===== config.mk =====
export PLATFORM = asap7
export DESIGN_NAME = seg7_display_arbiter_flat
export DESIGN_NICKNAME = d
export VERILOG_FILES = /design/src/rtl/seg7_display_arbiter_if.sv /design/src/rtl/seg7_display_arbiter.sv /design/src/flat_wrapper.sv
export SDC_FILE = /design/constraint.sdc
export NUM_CORES = 1
export LEC_CHECK = 0
export CORE_ASPECT_RATIO = 0.5
export CORE_UTILIZATION = 38
export CORNER = TC
export DETAILED_ROUTE_END_ITERATION = 10
export DONT_BUFFER_PORTS = 1
export HOLD_SLACK_MARGIN = 2.0
export PLACE_DENSITY = 0.53
export SLEW_MARGIN = 5
export SYNTH_ARGS = -nofsm -noshare
export SYNTH_HDL_FRONTEND = slang
export SYNTH_SLANG_ARGS = --single-unit

===== constraint.sdc =====
# times in ps, capacitances in fF
create_clock -name clk -period 560 [get_ports clk]
set_input_delay 84 -clock clk [delete_from_list [all_inputs] [get_ports clk]]
set_output_delay 84 -clock clk [all_outputs]
set_load 2 [all_outputs]

===== src/rtl/seg7_display_arbiter_if.sv =====
// seg7_display_arbiter_if: requester/display bundle; master = requester side (req/value/mask out, gnt/value/anode_d/busy in), slave = arbiter side
interface seg7_display_arbiter_if #(parameter int W = 16);
  logic         req_a;
  logic [W-1:0] value_a;
  logic [3:0]   mask_a;
  logic         req_b;
  logic [W-1:0] value_b;
  logic [3:0]   mask_b;
  logic         gnt_a;
  logic         gnt_b;
  logic [W-1:0] value;
  logic [3:0]   anode_d;
  logic         busy;
  modport master (output req_a, value_a, mask_a, req_b, value_b, mask_b, input gnt_a, gnt_b, value, anode_d, busy);
  modport slave (input req_a, value_a, mask_a, req_b, value_b, mask_b, output gnt_a, gnt_b, value, anode_d, busy);
endinterface


===== src/rtl/seg7_display_arbiter.sv =====
// seg7_display_arbiter: round-robin owner of the 4-digit display with min/max dwell in ticks; ports clk, rst (async high), tick, bus (slave: req/value/mask in, gnt/value/anode_d/busy out)
module seg7_display_arbiter #(
  parameter int W = 16,
  parameter int MIN_HOLD = 2,
  parameter int MAX_HOLD = 8
) (
  input logic clk,
  input logic rst,
  input logic tick,
  seg7_display_arbiter_if.slave bus
);
  localparam int DW = $clog2(MAX_HOLD + 1);
  localparam logic [DW-1:0] MIN_D = DW'(MIN_HOLD);
  localparam logic [DW-1:0] MAX_D = DW'(MAX_HOLD);
  typedef enum logic [1:0] {IDLE, OWN_A, OWN_B} state_t;
  state_t state, nxt;
  logic [DW-1:0] dwell, dwell_d;
  logic last_b, last_b_d;
  logic gnt_a_q, gnt_b_q, busy_q, gnt_a_d, gnt_b_d, busy_d;
  logic [W-1:0] value_q, value_d;
  logic [3:0] anode_q, anode_d_d;
  logic own_req, oth_req, leave, take_a, take_b;
  assign own_req = state == OWN_A ? bus.req_a : bus.req_b;
  assign oth_req = state == OWN_A ? bus.req_b : bus.req_a;
  // exit decision uses the registered dwell, so a tick on this edge cannot shorten the hold
  assign leave = dwell >= MIN_D && (!own_req || (oth_req && dwell >= MAX_D));
  always_ff @(posedge clk or posedge rst)
    if (rst) begin
      state <= IDLE;
      dwell <= '0;
      last_b <= 1'b1;
      gnt_a_q <= 1'b0;
      gnt_b_q <= 1'b0;
      busy_q <= 1'b0;
      value_q <= '0;
      anode_q <= 4'hF;
    end else begin
      state <= nxt;
      dwell <= dwell_d;
      last_b <= last_b_d;
      gnt_a_q <= gnt_a_d;
      gnt_b_q <= gnt_b_d;
      busy_q <= busy_d;
      value_q <= value_d;
      anode_q <= anode_d_d;
    end
  always_comb begin
    nxt = state;
    if (state == IDLE)
      nxt = bus.req_a && (!bus.req_b || last_b) ? OWN_A : bus.req_b ? OWN_B : IDLE;
    else if (leave)
      nxt = !oth_req ? IDLE : state == OWN_A ? OWN_B : OWN_A;
  end
  always_comb begin
    take_a = nxt == OWN_A && bus.req_a;
    take_b = nxt == OWN_B && bus.req_b;
    gnt_a_d = take_a;
    gnt_b_d = take_b;
    busy_d = nxt != IDLE;
    // an owner that stops requesting keeps its last picture on screen
    value_d = take_a ? bus.value_a : take_b ? bus.value_b : value_q;
    anode_d_d = nxt == IDLE ? 4'hF : take_a ? bus.mask_a : take_b ? bus.mask_b : anode_q;
    dwell_d = nxt != state ? '0 : (state != IDLE && tick && dwell != MAX_D) ? dwell + 1'b1 : dwell;
    last_b_d = nxt == OWN_B ? 1'b1 : nxt == OWN_A ? 1'b0 : last_b;
  end
  assign bus.gnt_a = gnt_a_q;
  assign bus.gnt_b = gnt_b_q;
  assign bus.busy = busy_q;
  assign bus.value = value_q;
  assign bus.anode_d = anode_q;
endmodule


===== src/flat_wrapper.sv =====
// flat-port wrapper written by rule: the top's interface ports become plain ports
module seg7_display_arbiter_flat 
#(
  parameter int W = 16,
  parameter int MIN_HOLD = 2,
  parameter int MAX_HOLD = 8
)
  (clk, rst, tick, bus_req_a, bus_value_a, bus_mask_a, bus_req_b, bus_value_b, bus_mask_b, bus_gnt_a, bus_gnt_b, bus_value, bus_anode_d, bus_busy);
  seg7_display_arbiter_if #(.W(W)) bus_i ();
  input logic clk;
  input logic rst;
  input logic tick;
  input wire logic [$bits(bus_i.req_a)-1:0] bus_req_a;
  input wire logic [$bits(bus_i.value_a)-1:0] bus_value_a;
  input wire logic [$bits(bus_i.mask_a)-1:0] bus_mask_a;
  input wire logic [$bits(bus_i.req_b)-1:0] bus_req_b;
  input wire logic [$bits(bus_i.value_b)-1:0] bus_value_b;
  input wire logic [$bits(bus_i.mask_b)-1:0] bus_mask_b;
  output wire logic [$bits(bus_i.gnt_a)-1:0] bus_gnt_a;
  output wire logic [$bits(bus_i.gnt_b)-1:0] bus_gnt_b;
  output wire logic [$bits(bus_i.value)-1:0] bus_value;
  output wire logic [$bits(bus_i.anode_d)-1:0] bus_anode_d;
  output wire logic [$bits(bus_i.busy)-1:0] bus_busy;
  assign bus_i.req_a = bus_req_a;
  assign bus_i.value_a = bus_value_a;
  assign bus_i.mask_a = bus_mask_a;
  assign bus_i.req_b = bus_req_b;
  assign bus_i.value_b = bus_value_b;
  assign bus_i.mask_b = bus_mask_b;
  assign bus_gnt_a = bus_i.gnt_a;
  assign bus_gnt_b = bus_i.gnt_b;
  assign bus_value = bus_i.value;
  assign bus_anode_d = bus_i.anode_d;
  assign bus_busy = bus_i.busy;
  seg7_display_arbiter #(.W(W), .MIN_HOLD(MIN_HOLD), .MAX_HOLD(MAX_HOLD)) u_core (.clk(clk), .rst(rst), .tick(tick), .bus(bus_i));
endmodule

; ---- Word level (Yosys, flattened, before mapping)
; Index checks and enable logic that the tools add are counted.
[op_classes]
n_addsub = 1
multipliers = 0
div = 0
n_lt_le_gt_ge = 2
n_eq_ne = 5
n_shift = 0
n_mux = 17
n_bitwise = 0
reduce_logical = 19
[op_table]
columns = operator, n
row1 = $mux 16, 2
row2 = $mux 4, 5
row3 = $mux 2, 6
row4 = $reduce_bool 2->1, 5
row5 = $logic_and 1x1->1, 7
row6 = $add 4x1->4 const B, 1
row7 = $eq 2x1->1 const B, 2
row8 = $ge 4x2->1 const B, 1
row9 = $ge 4x4->1 const B, 1
row10 = $logic_not 2->1, 2
row11 = $mux 1, 4
row12 = $ne 4x4->1 const B, 1
row13 = $reduce_bool 3->1, 1
row14 = $eq 2x2->1 const B, 1
row15 = $logic_not 1->1, 2
row16 = $logic_or 1x1->1, 2
row17 = $ne 2x2->1, 1
[totals]
register_bits = 30
latchBits = 0
ram_bits = 0
rom_bits = 0
in_bits = 45
output_inout_bits = 23
n_memories = 0

; ---- Longest topological paths before layout
; Gate-level depths: netlist of run 1.
[depth]
depth_word = 12
ltp_mapped = 7
ltp_nobuf = 5

; ---- Worst setup path after synthesis of run 1
; OpenSTA, ideal clock, no wires.
[synth_timing]
path_type = input port to flip-flop
start = input port bus_req_a
end = register u_core.anode_q[0] (netlist: u_core.bus.anode_d[0])
setup_time_ps = 19.2
t_arrival_ps = 262.5
required_ps = 540.8
setup_slack_ps = 278.3
cell_stages = 6
cell_sequence = BUFx3 > AOI221x1 > OA31x2 > BUFx2 > AND3x1 > OA31x2
[synth_via]
elab_chain_len = 10
[synth_lines]
columns = item, line_no
row1 = "start, declared", flat_wrapper.sv:13  ; input wire logic [$bits(bus_i.req_a)-1:0] bus_req_a;
row2 = $mux 1 (on tied branches), "seg7_display_arbiter.sv:23, seg7_display_arbiter.sv:24"
row3 = $logic_not 1->1 or $logic_and 1x1->1 (tied branches), seg7_display_arbiter.sv:26  ; assign leave = dwell >= MIN_D && (!own_req || (oth_req && dwell >= MAX_D));
row4 = $logic_or 1x1->1, seg7_display_arbiter.sv:26
row5 = $logic_and 1x1->1, seg7_display_arbiter.sv:26
row6 = $mux 2, seg7_display_arbiter.sv:51  ; else if (leave)
row7 = $mux 2, seg7_display_arbiter.sv:49  ; if (state == IDLE)
row8 = $eq 2x1->1, seg7_display_arbiter.sv:55  ; take_a = nxt == OWN_A && bus.req_a;
row9 = $logic_and 1x1->1, seg7_display_arbiter.sv:55
row10 = $mux 4 (2 in a row), seg7_display_arbiter.sv:62  ; anode_d_d = nxt == IDLE ? 4'hF : take_a ? bus.mask_a : take_b ? bus.mask_b : anode_q;
row11 = "end signal, assigned", seg7_display_arbiter.sv:45  ; anode_q <= anode_d_d;
row12 = "end, declared", seg7_display_arbiter.sv:21  ; logic [3:0] anode_q, anode_d_d;
; Parallel ways exist; a longest one is shown, timed or not.
; A chain may end at the register's enable or synchronous reset.

; ---- Worst setup path in the final report of run 1
[layout_timing]
start = register u_core.dwell[1]
end = register u_core.value_q[5] (netlist: u_core.bus.value[5])
[layout_via]
elab_chain_len = 9
[layout_lines]
columns = item, line_no
row1 = "start, declared", seg7_display_arbiter.sv:17  ; logic [DW-1:0] dwell, dwell_d;
row2 = "start signal, assigned", seg7_display_arbiter.sv:39  ; dwell <= dwell_d;
row3 = $ge 4x4->1, seg7_display_arbiter.sv:26
row4 = $logic_and 1x1->1, seg7_display_arbiter.sv:26
row5 = $logic_or 1x1->1, seg7_display_arbiter.sv:26
row6 = $logic_and 1x1->1 (*), seg7_display_arbiter.sv:26
row7 = $mux 2 (*), seg7_display_arbiter.sv:51
row8 = $mux 2 (*), seg7_display_arbiter.sv:49
row9 = $eq 2x1->1 or $eq 2x2->1 (tied branches), "seg7_display_arbiter.sv:55, seg7_display_arbiter.sv:56"
row10 = $logic_and 1x1->1 (on tied branches), "seg7_display_arbiter.sv:55, seg7_display_arbiter.sv:56"
row11 = $mux 16 or $reduce_bool 2->1 (tied branches), n/a
row12 = "end signal, assigned", seg7_display_arbiter.sv:44  ; value_q <= value_d;
row13 = "end, declared", seg7_display_arbiter.sv:20  ; logic [W-1:0] value_q, value_d;
; Mark *: on every way between the ends. The rest lies on a longest branch, timed or not.

==> run summary, run 1 <==
status: finished clean
Most used DFF post-synth: DFFASRHQNx1
mapped cell area: 31.5 um^2
detailed placement HPWL: 491 um
hold endpoint: u_core.bus.gnt_b
sequential fraction of the synthesis area: 0.361
number of instances in the placed design: 284
cts bufs inserted: 5
f_max: 2.43 GHz
reg2reg start: u_core.dwell[1]
relative slew slack: 0.403
Via Count: 2,109
Hold-fix buffers, CTS: 0
R2R Path End: u_core.bus.value[5]
Die Ht: 8.44 um
Hold Vio Cnt, Final: 0
Unique masters post-synth: 28
Clk Latency, worst-skew pair: 54 ps
R2R depth: 6
port bufs: 0
worst hold stages: 1
drt drc: 0
# setup viols final: 0
Routed WL per cell: 2.30 um
CP Capture Type: flip-flop
asr flop ratio synth: 1.00
post-DR vias/cell: 7.22
Final Slew Violations: 0
R2R Setup Slk: 149 ps
clk_skew: 2.64 ps
TritonCTS clock tree: built
Crit Path Max Fanout: 21
final layout net count: 290
row count: 23
drt initial violations: 45
n_diodes: 0
post-CTS setup buffers: 0
Worst EP required: 598 ps
static leakage: 0.0209 uW
peak supply drop: 3430 uV
#FFs+latches synth: 30
Slew @ Worst Pin: 191 ps
max-cap viol count: 0
Fillers: 394
Worst setup SP type: flip-flop
Clock Path Buffers: 2
Hold Path Class: in -> reg
count leader, synth: INVx1
Final min period: 411 ps
CP Class: reg -> reg
mean post-synth cell area: 0.141 um^2
Total GRT Usage: 0.0663
vias in the first global route: 1,994
router iterations before antenna repair: 4
Final ANT Viol Nets: 0
largest net degree at the start of global routing: 22
Pwr Density: 12,400 nW/um^2
Final Non-Filler Cells: 292
Initial Util: 0.395
H-tree Lvls: 2
Die X: 14.9 um
CP arrival: 449 ps
Yosys top cell area share: 0.361
first-pass GRT wire length: 1010 um
final WL: 671 um
share of cells above drive strength 1: 0.301
root buffer cell: BUFx4
# IOs: 68
Reg clk slew, reported paths: 20 ps
GPL Wtd Cong: 0.558
Area contributors post-synth: DFFASRHQNx1 (36%), OA31x2 (15%), OA21x2 (7.4%)
Post-Synthesis Cells: 224
Core ar.: 79.8 um^2
RSZ-0062 raised after global routing: no
clk sink count: 30
post-synth top area cell: DFFASRHQNx1
total negative slack: 0 ps
Fin Hold WS: 27.5 ps
post-CTS sizing: 0
die footprint: 126 um^2
area grow syn2layout: 6.01%
GRT overflow: 0
most instantiated cells after synthesis: INVx1 (34), DFFASRHQNx1 (30), AND3x1 (26)
final period utilization: 0.734
synth warn: 1
HP Start: bus_req_b
sequential cells by signal, summed over array words and instances, names as in the netlist:
| register | count |
|---|---|
| u_core.last_b | 1 |
| u_core.bus.busy | 1 |
| u_core.dwell | 4 |
| u_core.bus.gnt_b | 1 |
| u_core.bus.value | 16 |
| u_core.bus.anode_d | 4 |
| u_core.state | 2 |
| u_core.bus.gnt_a | 1 |
worst max-delay path, cell delays in order (launching register included):
cell and delay (ps):
DFFASRHQNx1 78, AND3x1 60, AO21x1 31, NAND2x1 55
NAND2x1 73, BUFx3 51, OA31x2 39
power by group:
group,internal [uW],switching [uW]
clock network,23.5,23.5
logic,115,127
registers,109,18.8
final cells by class:
class | count | area [um^2] | share of cell area
clock inverter | 2 | 0.146 | 0.00436
timing repair buffer | 3 | 0.262 | 0.00785
sequential | 30 | 11.4 | 0.340
clock buffer | 6 | 0.685 | 0.0205
tap | 46 | 1.34 | 0.0401
tie | 30 | 1.31 | 0.0393
inverter | 36 | 1.60 | 0.0480
multi-input combinational | 139 | 16.7 | 0.500
cells by family (layout without fill, tap and decap cells):
kind of cell,after synthesis,in the layout,share of synthesized area
and+or+nand+nor,58,58,0.167
xor gates and xnor gates,2,2,0.0102
AOI/OAI and AO/OA,79,79,0.352
other,1,30,0.00139
DFF,30,30,0.361
buffers and inverters,54,47,0.108
layout by cell type (no fill, tap or decap), drive strengths merged:
cell type / netlist / routed
AND2: 5 / 5
AND3: 26 / 26
AND4: 1 / 1
AO21: 23 / 23
AO211: 4 / 4
AO221: 1 / 1
AO31: 1 / 1
AOI211: 1 / 1
AOI221: 1 / 1
BUF: 18 / 9
DFFASRHQN: 30 / 30
INV: 36 / 38
NAND2: 9 / 9
NAND3: 1 / 1
NOR2: 5 / 5
NOR3: 1 / 1
OA21: 23 / 23
OA211: 4 / 4
OA31: 21 / 21
OR2: 1 / 1
OR3: 7 / 7
OR4: 2 / 2
TIEHI: 1 / 30
XNOR2: 2 / 2
how the worst max path moves through the flow:
stage | from | end | slack, ps | depth (start not counted)
after floorplan | bus_req_a | u_core.bus.anode_d[0] | 278 | 6
after global placement | u_core.dwell[3] | u_core.bus.value[1] | 157 | 6
after detailed placement | u_core.dwell[1] | u_core.bus.value[2] | 152 | 6
after CTS | u_core.dwell[1] | u_core.bus.value[5] | 149 | 6
after global routing | u_core.state[1] | u_core.bus.value[2] | 135 | 6
final | u_core.dwell[1] | u_core.bus.value[5] | 149 | 6
metrics by stage:
step / power [uW] / worst slack, ps / utilization / instance area [um^2]
after floorplan: 369 / 278 / - / 32.8
after global placement: 370 / 157 / 0.408 / 32.6
after detailed placement: 373 / 152 / 0.408 / 32.6
after CTS: 420 / 149 / 0.419 / 33.4
after global routing: 433 / 135 / 0.419 / 33.4
final: 416 / 149 / 0.419 / 33.4
per-layer routing:
metal	up-vias	GRT usage	part of all wire	wire length (um)
M1	783	-	-	-
M2	1143	0.141	0.38	255
M3	129	0.121	0.43	291
M4	54	0.0251	0.089	60
M5	0	0.0408	0.094	63
M6	0	0	0	0
M7	-	0	0	0
(Power assumes the default switching activity.)
==> run 2: changes to the inputs <==
--- a/config.mk
+++ b/config.mk
@@ -5,6 +5,7 @@
 export SDC_FILE = /design/constraint.sdc
 export NUM_CORES = 1
 export LEC_CHECK = 0
+export ABC_AREA = 1
 export CORE_ASPECT_RATIO = 0.5
 export CORE_UTILIZATION = 38
 export CORNER = TC
==> constraint.sdc (replaced) <==
# times in ps, capacitances in fF
create_clock -name clk -period 390 [get_ports clk]
set_input_delay 58.5 -clock clk [delete_from_list [all_inputs] [get_ports clk]]
set_output_delay 58.5 -clock clk [all_outputs]
set_load 2 [all_outputs]
==> run summary, run 2 <==
Post-Place Cell Area: 30.2 um^2
drt drc: 0
synth warn: 1
CP Capture Type: flip-flop
most instantiated cells after synthesis: INVx1 (36), DFFASRHQNx1 (30), AOI21x1 (25)
Die X: 14.1 um
Compound-Gate Fraction of Synth Area: 0.227
CP arrival: 401 ps
Worst setup SP type: flip-flop
Worst EP required: 424 ps
largest family of logic cells by synthesized area: simple AND/OR/NAND/NOR gates
most frequent cells in the layout: INVx1 (36), DFFASRHQNx1 (30), TIEHIx1 (30)
R2R depth: 11
Power Internal: 283 uW
area grow syn2layout: 11.7%
static leakage: 0.0197 uW
sequential fraction of the synthesis area: 0.406
simple-gate portion of the synthesized area: 0.247
Final ANT Viol Nets: 0
GRT overflow: 0
Area contributors post-synth: DFFASRHQNx1 (41%), AOI21x1 (10%), OAI22x1 (8.3%)
largest net degree at the start of global routing: 31
vias in the first global route: 1,773
TritonCTS clock tree: built
final WL: 546 um
first-pass GRT wire length: 848 um
Clock power frac: 0.122
drt initial violations: 28
Total GRT Usage: 0.0611
port bufs: 0
detailed placement HPWL: 420 um
RSZ-0062 raised after global routing: no
Fin Hold WS: 5.18 ps
Most used DFF post-synth: DFFASRHQNx1
Power Total: 527 uW
Post-Layout Inst Area: 31.3 um^2
die footprint: 114 um^2
H-tree Lvls: 2
Yosys top cell area share: 0.406
Initial Util: 0.390
post-synth top area cell: DFFASRHQNx1
asr flop ratio synth: 1.00
Final min period: 367 ps
sequential share of power: 0.347
final period utilization: 0.941
total negative slack: 0 ps
final layout net count: 287
router iterations before antenna repair: 3
Routed WL per cell: 1.91 um
area share of xor/xnor cells in the synthesized design: 0.0115
peak supply drop: 4470 uV
commonest non-fill, non-tap cell in the layout: INVx1
Die Ht: 8.07 um
row count: 22
#FFs+latches synth: 30
n_diodes: 0
Sw Pwr: 244 uW
adder-cell share of the synthesized area: 0
share of cells above drive strength 1: 0.153
max reg flops: 16
clk_skew: 2.95 ps
max-cap viol count: 0
Core ar.: 71.9 um^2
worst hold stages: 2
GPL Wtd Cong: 0.517
Hold Vio Cnt, Final: 0
Sw Ratio: 0.463
cts bufs inserted: 5
Hold Path Class: in -> reg
Crit Path Max Fanout: 16
root buffer cell: BUFx4
status: finished clean
CP Class: reg -> reg
Pwr Density: 16,800 nW/um^2
Slew @ Worst Pin: 96.5 ps
Final Slew Violations: 0
relative slew slack: 0.698
# IOs: 68
Post-Synthesis Cells: 204
Via Count: 1,823
post-DR vias/cell: 6.37
count leader, synth: INVx1
Reg clk slew, reported paths: 20 ps
Unique masters post-synth: 28
clk sink count: 30
mean post-synth cell area: 0.137 um^2
f_max: 2.73 GHz
mapped cell area: 28.0 um^2
Gate power share: 0.531
Clk Latency, worst-skew pair: 54 ps
# setup viols final: 0
Clock Path Buffers: 2
run 2: cell types whose count changed in the layout (fill, tap and decap cells not counted), sizes merged, moves of 5 or more:
cell and delta:
OR3 -5, AOI21 +25, OAI21 +5, AO21 -17, OA21 -23, OA31 -21
OAI22 +16, AND3 -19, NAND2 +12, NOR2 +20, BUF +8
run 2: cells by family after synthesis:
group | Yosys count
AO/OA/AOI/OAI | 52
XOR/XNOR | 2
buffers and inverters | 50
flip-flops | 30
other | 1
AND/OR/NAND/NOR | 69
run 2: layout make-up:
| class | count | area, um^2 |
|---|---|---|
| clock inverter | 1 | 0.0729 |
| inverter | 41 | 1.95 |
| sequential | 30 | 11.4 |
| tie | 30 | 1.31 |
| clock buffer | 6 | 0.685 |
| multi-input combinational | 123 | 13.6 |
| tap | 44 | 1.28 |
| timing repair buffer | 11 | 1.01 |
| fill | 373 | 40.6 |
run 2: power groups by stage:
stage	clock (uW)	sequential (uW)	combinational, uW
after global placement	0	185	280
after global routing	69.6	185	296
after CTS	65.7	183	283
after detailed placement	0	185	282
final	64.2	183	280
after floorplan	0	177	271
run 2: final timing paths:
check,from,to,slack [ps]
worst max register to register,u_core.state[1],u_core.bus.value[14],23
worst min register to register,u_core.bus.value[3],u_core.bus.value[3],57
worst min-delay path,bus_value_a[2],u_core.bus.value[2],5
min in group asynchronous,rst,u_core.bus.value[0],20
worst max-delay path,u_core.state[1],u_core.bus.value[14],23
max in group asynchronous,rst,u_core.bus.anode_d[1],318
run 2: per-layer routing:
| layer | GRT usage | vias up | wire length [um] |
|---|---|---|---|
| M1 | - | 691 | - |
| M7 | 0 | - | 0 |
| M6 | 0 | 0 | 0 |
| M5 | 0.0414 | 0 | 52 |
| M4 | 0.0322 | 49 | 62 |
| M2 | 0.135 | 976 | 210 |
| M3 | 0.0983 | 107 | 222 |
run 2: timing repair:
| item | CTS | global route |
|---|---|---|
| hold endpoints to repair | 0 | 5 |
| resized for setup | 0 | 0 |
| setup buffers | 0 | 0 |
| hold buffers | 0 | 5 |
run 2: stage by stage:
step / instances / utilization / worst slack (ps)
final: 286 / 0.435 / 23.2
after global routing: 286 / 0.435 / 10.3
after CTS: 281 / 0.430 / 20.9
after detailed placement: 274 / 0.420 / 17.9
after global placement: 274 / 0.420 / 21.1
after floorplan: 233 / - / 32.9
run 2: critical path, cell delays in order (launching register included):
cell	delay [ps]
DFFASRHQNx1	89
INVx3	23
NOR2x1	14
AOI21x1	14
AOI21x1	28
NOR2x1	24
NOR2x2	25
NAND2x2	20
NOR2x2	23
NOR2x2	32
INVx5	29
OAI22x1	22
==> run 3: changes to the inputs <==
--- a/config.mk
+++ b/config.mk
@@ -7,6 +7,7 @@
 export LEC_CHECK = 0
 export ABC_AREA = 1
 export CORE_ASPECT_RATIO = 0.5
+export CORE_MARGIN = 1.2
 export CORE_UTILIZATION = 38
 export CORNER = TC
 export DETAILED_ROUTE_END_ITERATION = 10
==> run summary, run 3 (synthesis gave the netlist of run 2 again) <==
status: finished clean
M3 wire len: 237 um
CP Capture Type: flip-flop
drt drc: 0
Pwr Density: 16,900 nW/um^2
Clock power frac: 0.122
most frequent cells in the layout: INVx1 (36), DFFASRHQNx1 (30), TIEHIx1 (30)
GPL Wtd Cong: 0.538
Fillers: 385
drt initial violations: 44
relative slew slack: 0.467
area grow syn2layout: 13.0%
RSZ-0062 raised after global routing: no
Die X: 14.5 um
Reg clk slew, reported paths: 20 ps
Die Ht: 8.47 um
router iterations before antenna repair: 2
TritonCTS clock tree: built
WL M4: 50 um
final layout net count: 291
M2 wire length: 241 um
Total GRT Usage: 0.0594
Hold Path Class: in -> reg
peak supply drop: 4180 uV
Via Count: 1,878
# IOs: 68
Power Internal: 287 uW
R2R depth: 12
worst hold stages: 2
die footprint: 123 um^2
Initial Util: 0.408
CP Class: reg -> reg
Clk Latency, worst-skew pair: 54 ps
Core ar.: 68.6 um^2
Final ANT Viol Nets: 0
CP arrival: 397 ps
root buffer cell: BUFx4
cts bufs inserted: 5
share of cells above drive strength 1: 0.167
Crit Path Max Fanout: 16
Clock Path Buffers: 2
Final min period: 362 ps
Sw Pwr: 247 uW
static leakage: 0.0203 uW
total negative slack: 0 ps
Sw Ratio: 0.462
Final Slew Violations: 0
detailed placement HPWL: 443 um
post-CTS sizing: 0
GRT overflow: 0
post-DR vias/cell: 6.52
largest net degree at the start of global routing: 23
sequential share of power: 0.337
Slew @ Worst Pin: 171 ps
commonest non-fill, non-tap cell in the layout: INVx1
final period utilization: 0.928
max reg flops: 16
n_diodes: 0
final WL: 583 um
# setup viols final: 0
clk sink count: 30
Worst EP required: 425 ps
vias in the first global route: 1,730
Hold Vio Cnt, Final: 0
first-pass GRT wire length: 885 um
Fin Hold WS: 5.27 ps
max-cap viol count: 0
f_max: 2.76 GHz
port bufs: 0
H-tree Lvls: 2
Gate power share: 0.541
clk_skew: 2.56 ps
row count: 21
Worst setup SP type: flip-flop
Routed WL per cell: 2.02 um
## run 3: layer usage
| metal | GRT usage | share of wire | vias up |
|---|---|---|---|
| M7 | 0 | 0 | - |
| M6 | 0 | 0 | 0 |
| M5 | 0.0384 | 0.093 | 0 |
| M3 | 0.0983 | 0.41 | 112 |
| M1 | - | - | 699 |
| M4 | 0.0254 | 0.086 | 48 |
| M2 | 0.133 | 0.41 | 1019 |
## run 3: critical path, cell delays in order (launching register included)
cell	delay (ps)
DFFASRHQNx1	70
BUFx6f	30
INVx3	12
NOR2x1	12
AOI21x1	14
AOI21x1	27
NOR2x1	25
NOR2x2	25
NAND2x2	20
NOR2x2	21
NOR2x2	31
INVx5	28
OAI22x1	21
## run 3: stage by stage
stage | area, um^2 | setup WS, ps | utilization | power, uW | std cells
2_1_floorplan | 29.3 | 32.9 | - | 448 | 233
4_1_cts | 30.8 | 12.7 | 0.449 | 532 | 278
5_1_grt | 31.6 | 11.7 | 0.461 | 561 | 288
3_3_place_gp | 30.1 | 17.1 | 0.438 | 464 | 271
3_5_place_dp | 30.1 | 11.5 | 0.438 | 467 | 271
6_report | 31.6 | 28.1 | 0.461 | 534 | 288
## run 3: path summary, 6_finish.rpt
| path | startpoint | to | slack (ps) |
|---|---|---|---|
| max in group asynchronous | rst | u_core.bus.gnt_b | 273 |
| max | u_core.state[1] | u_core.bus.value[8] | 28 |
| max reg2reg | u_core.state[1] | u_core.bus.value[8] | 28 |
| min | bus_value_a[14] | u_core.bus.value[14] | 5 |
| min reg2reg | u_core.bus.value[10] | u_core.bus.value[10] | 56 |
| min in group asynchronous | rst | u_core.bus.value[12] | 24 |
## run 3: cell type report
class / count / area, um^2 / share of cell area
Clock buffer: 6 / 0.685 / 0.0217
Clock inverter: 1 / 0.0729 / 0.00230
Inverter: 41 / 1.95 / 0.0618
Multi-Input combinational cell: 123 / 13.6 / 0.429
Sequential cell: 30 / 11.4 / 0.359
Tap cell: 42 / 1.22 / 0.0387
Tie cell: 30 / 1.31 / 0.0415
Timing Repair Buffer: 15 / 1.43 / 0.0452
## run 3: power groups by stage
stage	Combinational, uW	Clock [uW]	Sequential, uW
after detailed placement	280	0	187
after CTS	280	67.1	184
after floorplan	271	0	177
final	289	65.1	180
after global routing	307	70.8	183
after global placement	278	0	187
## run 3: repair_timing
action,CTS,global route
setup buffers,0,2
setup endpoints to repair,0,16
hold endpoints to repair,0,8
hold buffers,0,8
